<file path="config.mk">
export PLATFORM = asap7
export DESIGN_NAME = vote_link_ctrl
export DESIGN_NICKNAME = d
export VERILOG_FILES = /design/src/rtl/vote_link_ctrl.sv
export SDC_FILE = /design/constraint.sdc
export NUM_CORES = 1
export LEC_CHECK = 0
export ABC_AREA = 1
export BUFFER_PORTS_ARGS = -buffer_cell BUFx2_ASAP7_75t_R
export CAP_MARGIN = 15
export CORE_MARGIN = 3
export CORE_UTILIZATION = 51
export CORNER = BC
export CTS_CLUSTER_SIZE = 20
export DETAILED_ROUTE_END_ITERATION = 7
export HOLD_SLACK_MARGIN = 3.0
export PLACE_DENSITY = 0.81
export REMOVE_ABC_BUFFERS = 1
export SLEW_MARGIN = 30
export SYNTH_ARGS = -nofsm -noshare
export SYNTH_HDL_FRONTEND = slang
export SYNTH_SLANG_ARGS = --single-unit
</file>
<file path="constraint.sdc">
# times in ps, capacitances in fF
create_clock -name clock -period 240 [get_ports clock]
set_input_delay 12 -clock clock [delete_from_list [all_inputs] [get_ports clock]]
set_output_delay 12 -clock clock [all_outputs]
set_load 1 [all_outputs]
</file>
<file path="src/rtl/vote_link_ctrl.sv">
// Voting-terminal link controller: collects a parity-protected vote word and exchanges
// words with a peer over a four-phase rts/rtr/cts/ctr handshake, with watchdog and self-test.
module vote_link_ctrl #(
    parameter int unsigned VOTE_W     = 2,
    parameter int unsigned END_CODE   = 6,
    parameter int unsigned MAX_ROUNDS = 8,
    parameter int unsigned TIMEOUT    = 1024,
    parameter int unsigned SIG        = 9
) (
    input  logic              clock,
    input  logic              reset,
    input  logic              test,
    input  logic              start,
    input  logic              key,
    input  logic [VOTE_W-1:0] button,
    input  logic              rts,
    input  logic              rtr,
    input  logic [VOTE_W+1:0] v_in,
    output logic [VOTE_W+1:0] v_out,
    output logic              cts,
    output logic              ctr,
    output logic              parity_err,
    output logic              timeout,
    output logic [7:0]        round_cnt
);

    localparam int unsigned W    = VOTE_W + 2;
    localparam int unsigned WD_W = (TIMEOUT > 1) ? $clog2(TIMEOUT) : 1;

    localparam logic [W-1:0]    END_W   = W'(END_CODE);
    localparam logic [W-1:0]    SIG_W   = W'(SIG);
    localparam logic [7:0]      MAX_R8  = 8'(MAX_ROUNDS);
    localparam logic [WD_W-1:0] WD_LAST = WD_W'(TIMEOUT - 1);

    typedef enum logic [3:0] {
        STARTUP,
        STANDBY,
        GET_IN,
        START_TX,
        SEND,
        TX_2_RX,
        RECEIVE,
        RX_2_TX,
        END_TX,
        TEST_1,
        TEST_2
    } state_t;

    state_t            state_q, state_d;
    logic [W-1:0]      word_q, word_d;
    logic [VOTE_W-1:0] last_q, last_d;
    logic [W-1:0]      v_out_q, v_out_d;
    logic              cts_q, cts_d;
    logic              ctr_q, ctr_d;
    logic              perr_q, perr_d;
    logic              timeout_q, timeout_d;
    logic [7:0]        round_q, round_d;
    logic [WD_W-1:0]   wd_q, wd_d;
    logic              watched;
    logic              hs_done;

    always_comb begin
        state_d   = state_q;
        word_d    = word_q;
        last_d    = last_q;
        v_out_d   = v_out_q;
        cts_d     = cts_q;
        ctr_d     = ctr_q;
        perr_d    = perr_q;
        timeout_d = 1'b0;
        round_d   = round_q;
        wd_d      = '0;
        watched   = 1'b0;
        hs_done   = 1'b0;

        unique case (state_q)
            STARTUP: begin
                word_d  = '0;
                cts_d   = 1'b0;
                ctr_d   = 1'b0;
                state_d = test ? STANDBY : TEST_1;
            end
            STANDBY: begin
                cts_d = rtr;
                if (start) begin
                    word_d  = '0;
                    round_d = '0;
                    state_d = GET_IN;
                end
            end
            GET_IN: begin
                if (!start) begin
                    state_d = START_TX;
                end else if (key) begin
                    word_d[0] = 1'b1;
                    for (int unsigned i = 0; i < VOTE_W; i++) begin
                        if (button[i] && !last_q[i]) word_d[i+1] = ~word_q[i+1];
                    end
                    last_d = button;
                end else begin
                    word_d = '0;
                end
            end
            START_TX: begin
                word_d[W-1] = ^word_q[W-2:0];
                perr_d      = 1'b0;
                state_d     = SEND;
            end
            SEND: begin
                if (rtr) begin
                    v_out_d = word_q;
                    cts_d   = 1'b1;
                    state_d = (word_q == END_W || round_q == MAX_R8) ? END_TX : TX_2_RX;
                end
            end
            TX_2_RX: begin
                watched = 1'b1;
                hs_done = !rts;
                if (hs_done) begin
                    ctr_d   = 1'b1;
                    state_d = RECEIVE;
                end
            end
            RECEIVE: begin
                watched = 1'b1;
                hs_done = rts;
                if (hs_done) begin
                    ctr_d   = 1'b0;
                    state_d = RX_2_TX;
                    round_d = (round_q == 8'hFF) ? round_q : round_q + 8'd1;
                    // A corrupted word is dropped so the previous one goes out again.
                    if (^v_in == 1'b0) word_d = v_in;
                    else               perr_d = 1'b1;
                end
            end
            RX_2_TX: begin
                watched = 1'b1;
                hs_done = !rtr;
                if (hs_done) begin
                    cts_d   = 1'b0;
                    state_d = SEND;
                end
            end
            END_TX: begin
                watched = 1'b1;
                hs_done = !rtr;
                if (hs_done) begin
                    cts_d   = 1'b0;
                    state_d = STANDBY;
                end
            end
            TEST_1: begin
                word_d = v_in;
                if (&v_in) state_d = TEST_2;
            end
            TEST_2: begin
                word_d  = SIG_W;
                state_d = SEND;
            end
            default: state_d = STARTUP;
        endcase

        // Handshake completion on the terminal count beats the watchdog.
        if (watched && !hs_done && TIMEOUT != 0) begin
            if (wd_q == WD_LAST) begin
                timeout_d = 1'b1;
                cts_d     = 1'b0;
                ctr_d     = 1'b0;
                state_d   = STANDBY;
            end else begin
                wd_d = wd_q + 1'b1;
            end
        end
    end

    always_ff @(posedge clock) begin
        if (reset) begin
            state_q   <= STARTUP;
            word_q    <= '0;
            last_q    <= '0;
            v_out_q   <= '0;
            cts_q     <= 1'b0;
            ctr_q     <= 1'b0;
            perr_q    <= 1'b0;
            timeout_q <= 1'b0;
            round_q   <= '0;
            wd_q      <= '0;
        end else begin
            state_q   <= state_d;
            word_q    <= word_d;
            last_q    <= last_d;
            v_out_q   <= v_out_d;
            cts_q     <= cts_d;
            ctr_q     <= ctr_d;
            perr_q    <= perr_d;
            timeout_q <= timeout_d;
            round_q   <= round_d;
            wd_q      <= wd_d;
        end
    end

    assign v_out      = v_out_q;
    assign cts        = cts_q;
    assign ctr        = ctr_q;
    assign parity_err = perr_q;
    assign timeout    = timeout_q;
    assign round_cnt  = round_q;

endmodule

</file>
==> results of run 1 <==
==> tightest hold or removal path: stages <==
cell	delay, ps
BUFx2	11
BUFx2	13
OA211x2	21
==> final timing paths <==
kind	to	slack (ps)	cells after the start
setup / recovery	word_q[1]	11	10
hold / removal	last_q[0]	5	3
setup reg to reg	word_q[1]	11	10
hold reg to reg	round_cnt[7]	40	1
==> where the power goes <==
part | switching [mW] | internal (mW) | total (mW)
Clock | 0.0738 | 0.0616 | 0.135
Sequential | 0.0247 | 0.263 | 0.288
Combinational | 0.212 | 0.132 | 0.344
==> cells by family (layout without fill, tap and decap cells) <==
family | count (synthesis) | count (layout) | share of synthesized area [%]
flops | 36 | 36 | 30.8
simple gates | 127 | 127 | 36.6
xor+xnor | 11 | 11 | 5.17
buf+inv | 51 | 95 | 7.14
compound gates | 60 | 60 | 20.4
==> state kept, by name, summed over array words and instances, names as in the netlist <==
name and count:
parity_err 1, cts 1, round_cnt 8, wd_q 10
last_q 2, ctr 1, v_out 4, state_q 4
timeout 1, word_q 4
==> Yosys cell counts (3+ instances only) <==
| library cell | n |
|---|---|
| DFFHQNx1 | 36 |
| AND2x2 | 6 |
| NOR2x1 | 31 |
| XOR2x2 | 10 |
| AND4x1 | 8 |
| NOR2x2 | 4 |
| INVx2 | 3 |
| NAND2x2 | 3 |
| AOI21x1 | 19 |
| OA211x2 | 7 |
| NAND3x1 | 8 |
| INVx1 | 44 |
| OA21x2 | 4 |
| BUFx2 | 3 |
| OAI21x1 | 12 |
| NOR3x1 | 3 |
| AND3x1 | 18 |
| AO21x1 | 9 |
| NAND2x1 | 42 |
==> timing repair <==
item                                    CTS  global route
endpoints found under the hold margin    12             1
resized for setup                         0             2
endpoints found under the setup margin    0             2
hold buffers                              6             1
==> per-layer routing <==
layer,vias to the layer above,global-route usage (%)
M1,1018,-
M2,1308,8.64
M3,151,7.92
M4,24,2.07
M5,0,1.28
M6,0,0
M7,-,0
==> stage by stage <==
stage | instances | hold WS, ps | power [mW]
CTS | 386 | 3.28 | 0.769
finish | 387 | 5.04 | 0.767
detailed placement | 373 | 35.7 | 0.637
global placement | 373 | 35.8 | 0.635
floorplan | 282 | 6.73 | 0.589
global route | 387 | 3.15 | 0.794
==> final cells by class <==
class / count / area (um^2) / share of cell area, %
multi-input cells: 198 / 21.2 / 53.9
flip-flops and latches: 36 / 10.5 / 26.8
repair buffers: 40 / 2.99 / 7.61
inverters: 48 / 2.22 / 5.64
well taps: 58 / 1.69 / 4.31
clock buffers: 7 / 0.671 / 1.71
==> flow_summary.json, run 1 <==
{
  "drtIter0Drc": 40,
  "htree_levels": 2,
  "coreArea_um2": 63.4,
  "first_global_vias": 2329,
  "cp_cell_sequence": "INVx1, NOR2x1, NAND2x1, NAND2x1, INVx1, NAND2x1, NAND2x1, NOR2x2, AO21x1, AOI21x1",
  "numClockSinks": 36,
  "nets": 342,
  "placed_cell_area_um2": 38.1,
  "crit_path_frequent_cell": "NAND2x1",
  "cts_setup_buffers": 0,
  "post_drt_wl_per_cell_um": 1.70,
  "drc_errors": 0,
  "dp_hpwl_um": 537,
  "critPathTopFamily": "simple AND/OR/NAND/NOR gates",
  "startpoint": "state_q[1]",
  "setup_viol": 0,
  "worst-setup-path-type": "reg2reg",
  "rows": 29,
  "cts-root-buf": "BUFx2",
  "stdcell_area_um2": 39.3,
  "fillCellCount": 343,
  "wl_m3_um": 313,
  "synth_top_area_share_pct": 30.8,
  "diodes": 0,
  "power_leakage_nw": 24.7,
  "die-height_um": 14.2,
  "synth_top_cell_by_area": "DFFHQNx1",
  "worstMarginPinSlew_ps": 71.3,
  "place_ws_ps": 13.3,
  "grt_max_degree": 14,
  "dieArea_um2": 201,
  "drive_gt1_share_pct": 27.7,
  "syn_to_final_growth_pct": 15.1,
  "grt_overflow": 0,
  "firstDrtPassIters": 4,
  "ys_seq_area_share_pct": 30.8,
  "ys_types": 29,
  "via_per_inst": 6.46,
  "syn_inst": 285,
  "io_pins": 29,
  "fp.dieW_um": 14.2,
  "crit_path_start_kind": "flip-flop",
  "crit_fanout": 6,
  "hold_viol": 0,
  "synth_area_um2": 34.1,
  "setup_ws_ps": 11.2,
  "cts_tree": "done",
  "period_share_pct": 95.3,
  "cp-end-kind": "flip-flop",
  "slew_viol_final": 0,
  "crit_arrival_ps": 256,
  "syn_area_per_cell_um2": 0.120,
  "port_buffers": 28,
  "pwr_density_cell_mw_per_mm2": 19500,
  "crit_slowest_cell": "DFFHQNx2",
  "clock_latency_ps": 38,
  "period_minus_slack_ps": 229,
  "ctsLongestPathBuffers": 2,
  "cap_violations": 0,
  "final_common_cell": "INVx1",
  "slew_headroom_pct": 77.7,
  "cts_buffers": 5,
  "start_util_pct": 53.8,
  "wl_m2_um": 242,
  "crit_path_max_incr_delay_ps": 55,
  "tns_ps": 0,
  "synthArstFlopShare_pct": 0,
  "clk_pin_slew_worst_paths_ps": 24,
  "worstHoldPathType": "in2reg",
  "hp-start": "button[0]",
  "status": "completed",
  "drt_wl_total_um": 658,
  "ys.flop_type": "DFFHQNx1",
  "cp.buffers_inverters": 2,
  "layout_common_cells": "INVx1 (44), NAND2x1 (42), BUFx2 (41)",
  "finalCoreUtilization_pct": 61.9,
  "grtUsageTotal_pct": 4.10,
  "skew_ps": 3.22,
  "place_congestion": 0.537,
  "grt_pass1_wl_um": 1070,
  "ys_seq_elements": 36,
  "rsz0062_at_grt": "no",
  "peakVddDrop_uv": 4830,
  "synth_area_leaders": "DFFHQNx1 (31%), NAND2x1 (11%), NOR2x1 (8.0%)",
  "r2r-start": "state_q[1]",
  "yosysWarnings": 1,
  "fmaxAchievable_mhz": 4370,
  "dr_wl_m4_um": 79,
  "required_ps": 267,
  "vias": 2501,
  "top_layer": "M5",
  "route.antenna.remaining_nets": 0
}
Note: power is estimated with default switching activity, not from simulation.
==> run 2: changes to the inputs <==
--- a/config.mk
+++ b/config.mk
@@ -14,7 +14,7 @@
 export CTS_CLUSTER_SIZE = 20
 export DETAILED_ROUTE_END_ITERATION = 7
 export HOLD_SLACK_MARGIN = 3.0
-export PLACE_DENSITY = 0.81
+export PLACE_DENSITY = 0.73
 export REMOVE_ABC_BUFFERS = 1
 export SLEW_MARGIN = 30
 export SYNTH_ARGS = -nofsm -noshare
==> run 2 against run 1 <==
Largest cell class unchanged. Core utilization is 0.51 points higher. Fmax is 0.50% higher. Routed wire length is 1.7% higher. First-iteration DRC count is 78% higher. Cell area is 0.82% higher. Clock power is 7% higher. Cell count is 1.0% higher. Combinational power is 2% higher. Via count is 3.3% lower. Worst hold slack better by 0.97 ps. Non-clock buffer count is 3 higher. Count of clock-buffer cells in the layout stayed put.
==> flow_summary.json, run 2 (synthesis gave the netlist of run 1 again) <==
{
  "cts-root-buf": "BUFx2",
  "crit_fanout": 6,
  "via_per_inst": 6.19,
  "coreArea_um2": 63.4,
  "crit_path_start_kind": "flip-flop",
  "clock_latency_ps": 39,
  "dp.cells": 374,
  "diodes": 0,
  "drt_wl_total_um": 669,
  "crit_arrival_ps": 258,
  "final_common_cell": "INVx1",
  "port_buffers": 28,
  "stdcell_area_um2": 39.6,
  "route.antenna.remaining_nets": 0,
  "pwr_density_cell_mw_per_mm2": 19700,
  "required_ps": 270,
  "cts_buffers": 5,
  "status": "completed",
  "rsz0062_at_grt": "no",
  "cp-end-kind": "flip-flop",
  "vias": 2419,
  "r2r-start": "state_q[2]",
  "slew_viol_final": 0,
  "r2r_slack_ps": 12,
  "hp-start": "v_in[0]",
  "syn_to_final_growth_pct": 16.1,
  "top_register": "wd_q",
  "period_share_pct": 94.8,
  "numClockSinks": 36,
  "timing.rr.end": "word_q[1]",
  "ctsLongestPathBuffers": 2,
  "worst-setup-path-type": "reg2reg",
  "place_ws_ps": 12.1,
  "placed_cell_area_um2": 38.1,
  "rows": 29,
  "period_minus_slack_ps": 228,
  "tns_ps": 0,
  "layout_common_cells": "INVx1 (44), NAND2x1 (42), BUFx2 (42)",
  "cts_tree": "done",
  "setup_viol": 0,
  "htree_levels": 2,
  "finalCoreUtilization_pct": 62.4,
  "firstDrtPassIters": 3,
  "post_drt_wl_per_cell_um": 1.71,
  "stdcell_count": 391,
  "fmaxAchievable_mhz": 4390,
  "nets": 345,
  "worstHoldPathType": "in2reg",
  "slew_headroom_pct": 77.2,
  "hold_slack_ps": 6.01,
  "total_power_mw": 0.781,
  "setup_ws_ps": 12.4,
  "worstMarginPinSlew_ps": 73.0,
  "io_pins": 29,
  "holdPathStages": 4,
  "drc_errors": 0,
  "dieArea_um2": 201,
  "skew_ps": 3.71,
  "peakVddDrop_uv": 4650,
  "fp.dieW_um": 14.2,
  "min_to": "word_q[0]",
  "hold_viol": 0,
  "reg2regPathDepth": 10,
  "grtUsageTotal_pct": 4.15,
  "die-height_um": 14.2,
  "drive_gt1_share_pct": 28.5,
  "grt_max_degree": 14,
  "clk_pin_slew_worst_paths_ps": 27,
  "grt_pass1_wl_um": 1080,
  "startpoint": "state_q[2]",
  "power_leakage_nw": 25.1,
  "drtIter0Drc": 71,
  "largest_reg_flops": 10,
  "cap_violations": 0,
  "place_congestion": 0.540,
  "first_global_vias": 2335,
  "start_util_pct": 53.8,
  "dp_hpwl_um": 535,
  "grt_overflow": 0
}
run 2: cell count changes in the layout (fill, tap and decap cells not counted):
cell	change
BUFx2	+1
INVx3	+1
BUFx3	+2
run 2: what timing repair did:
item                                   CTS  global route
hold buffers                             6             2
setup buffers                            0             1
endpoints found under the hold margin   12             2
setup endpoints to repair                0             2
resized for setup                        0             2
run 2: cell type report:
class	count	area, um^2
Clock buffer	7	0.671
Clock inverter	1	0.0729
Fill cell	375	23.8
Inverter	48	2.22
Multi-Input combinational cell	198	21.2
Sequential cell	36	10.5
Tap cell	58	1.69
Timing Repair Buffer	43	3.24
run 2: routing by layer:
metal  up-vias  track usage, %  routed length, um
M1        1025               -                  -
M2        1253            8.96                257
M3         113            7.75                309
M4          28            2.11                 73
M5           0            1.40                 27
M6           0               0                  0
M7           -               0                  0
run 2: worst max path at each step:
stage	slack, ps	to
2_1_floorplan	13	round_cnt[0]
3_3_place_gp	18	word_q[0]
3_5_place_dp	12	word_q[0]
4_1_cts	8	word_q[1]
5_1_grt	2	word_q[1]
6_report	12	word_q[1]
run 2: critical path, cell delays in order (launching register included):
cell,delay [ps]
DFFHQNx2,57
INVx1,21
NOR2x1,16
NAND2x1,20
NAND2x1,18
INVx1,15
NAND2x1,9
NAND2x1,14
NOR2x2,17
AO21x1,21
AOI21x1,9
run 2: power breakdown:
part	switching (mW)	internal, mW
combinational	0.217	0.134
sequential	0.0225	0.263
clock	0.0798	0.0639
==> run 3: changes to the inputs <==
--- a/config.mk
+++ b/config.mk
@@ -14,6 +14,7 @@
 export CTS_CLUSTER_SIZE = 20
 export DETAILED_ROUTE_END_ITERATION = 7
 export HOLD_SLACK_MARGIN = 3.0
+export MAX_ROUTING_LAYER = M5
 export PLACE_DENSITY = 0.73
 export REMOVE_ABC_BUFFERS = 1
 export SLEW_MARGIN = 30
==> run 3 against run 2 <==
Fmax is 1.0% lower. Clock power grew 38%. Cell area increased by 0.88%. Cell count stayed put. Core utilization is 0.55 points higher. First-iteration DRC count fell by 25%. Worst hold slack better by 1.8 ps. Sequential cell count did not move.
==> flow_summary.json, run 3 (synthesis gave the netlist of run 1 again) <==
{
  "min_to": "state_q[3]",
  "first_global_vias": 2329,
  "grtUsageTotal_pct": 5.29,
  "peakVddDrop_uv": 5920,
  "drt_wl_total_um": 659,
  "rsz0062_at_grt": "no",
  "htree_levels": 2,
  "fmaxAchievable_mhz": 4350,
  "largest_reg_flops": 10,
  "r2r_slack_ps": 10,
  "io_pins": 29,
  "post_drt_wl_per_cell_um": 1.69,
  "fillCellCount": 363,
  "slew_headroom_pct": 77.8,
  "top_register": "wd_q",
  "worstHoldPathType": "in2reg",
  "layout_common_cells": "INVx1 (44), NAND2x1 (42), BUFx2 (42)",
  "status": "completed",
  "cp_cell_sequence": "INVx1, NOR2x1, NAND2x1, NAND2x1, INVx1, NAND2x1, NAND2x1, NOR2x2, AO21x1, AOI21x1",
  "fp.dieW_um": 14.2,
  "finalCoreUtilization_pct": 63.0,
  "crit_slowest_cell": "DFFHQNx2",
  "setup_viol": 0,
  "clock_latency_ps": 40,
  "regArea_um2": 10.5,
  "cp-end-kind": "flip-flop",
  "drive_gt1_share_pct": 28.5,
  "holdPathStages": 4,
  "pwr_density_cell_mw_per_mm2": 20800,
  "grt_max_degree": 14,
  "cap_violations": 0,
  "nets": 345,
  "tns_ps": 0,
  "numClockSinks": 36,
  "clk_pin_slew_worst_paths_ps": 26,
  "dieArea_um2": 201,
  "crit_fanout": 6,
  "hold_viol": 0,
  "vias": 2444,
  "route.antenna.remaining_nets": 0,
  "ctsLongestPathBuffers": 2,
  "wl_m2_um": 260,
  "period_minus_slack_ps": 230,
  "port_buffers": 28,
  "via_per_inst": 6.25,
  "r2r-start": "state_q[2]",
  "setup_ws_ps": 10.1,
  "crit_arrival_ps": 259,
  "hp-start": "test",
  "start_util_pct": 53.8,
  "multi_input_area_um2": 21.2,
  "cts-root-buf": "BUFx2",
  "worstMarginPinSlew_ps": 71.1,
  "cts_buffers": 5,
  "timing.rr.end": "word_q[2]",
  "dp.cells": 374,
  "dr_wl_m4_um": 61,
  "cts_setup_buffers": 0,
  "worst-setup-path-type": "reg2reg",
  "period_share_pct": 95.8,
  "syn_to_final_growth_pct": 17.1,
  "crit_path_frequent_cell": "NAND2x1",
  "grt_pass1_wl_um": 1070,
  "place_congestion": 0.580,
  "firstDrtPassIters": 3,
  "crit_path_start_kind": "flip-flop",
  "final_common_cell": "INVx1",
  "reg2regPathDepth": 10,
  "hold_slack_ps": 7.80,
  "skew_ps": 3.49,
  "die-height_um": 14.2,
  "power_leakage_nw": 25.4,
  "grt_overflow": 0,
  "required_ps": 269,
  "wl_m3_um": 307,
  "dp_hpwl_um": 529,
  "drc_errors": 0,
  "drtIter0Drc": 53,
  "place_ws_ps": 13.2,
  "stdcell_count": 391,
  "cts_tree": "done",
  "coreArea_um2": 63.4,
  "rows": 29,
  "crit_path_max_incr_delay_ps": 58,
  "slew_viol_final": 0,
  "diodes": 0,
  "top_layer": "M5"
}
-- run 3: changes by cell type in the layout (fill, tap and decap cells not counted) --
cell	delta
BUFx24	+1
BUFx3	-1
-- run 3: layout make-up --
cell class / instances / share of cell area (%)
clock inverter: 1 / 0.183
inverter: 48 / 5.55
tap: 58 / 4.24
multi-input combinational: 198 / 53.0
sequential: 36 / 26.4
timing repair buffer: 43 / 8.07
clock buffer: 7 / 2.59
-- run 3: what timing repair did --
| item | CTS | global route |
|---|---|---|
| hold buffers | 9 | 0 |
| endpoints found under the hold margin | 16 | 0 |
| endpoints found under the setup margin | 0 | 2 |
| gates resized for setup | 0 | 2 |
-- run 3: power by group --
part           internal (mW)  total (mW)  switching (mW)
Sequential             0.263       0.289          0.0252
Clock                  0.114       0.199          0.0846
Combinational          0.132       0.345           0.213
Total                  0.510       0.832           0.323
-- run 3: routing by layer --
| layer | GRT usage [%] | vias up |
|---|---|---|
| M6 | - | 0 |
| M1 | - | 1025 |
| M5 | 1.32 | 0 |
| M7 | - | - |
| M2 | 8.79 | 1297 |
| M4 | 2.13 | 26 |
| M3 | 7.58 | 96 |
-- run 3: worst max-delay path, delay by kind of cell, from the launching register on --
kind                   cells  cell delay [ps]
and+or+nand+nor            6               94
DFF                        1               58
buffers and inverters      2               37
AOI/OAI and AO/OA          2               29
-- run 3: worst max path at each step --
| stage | startpoint | endpoint | slack, ps |
|---|---|---|---|
| global placement | state_q[1] | word_q[0] | 18 |
| global route | state_q[1] | word_q[1] | 1 |
| floorplan | state_q[0] | round_cnt[0] | 13 |
| detailed placement | state_q[2] | word_q[0] | 13 |
| CTS | state_q[1] | word_q[1] | 8 |
| finish | state_q[2] | word_q[2] | 10 |
-- run 3: metrics by stage --
step	area, um^2	total power, mW
after floorplan	33.9	0.589
after global placement	38.1	0.638
after detailed placement	38.1	0.638
after CTS	39.9	0.834
after global routing	39.9	0.859
final	39.9	0.832
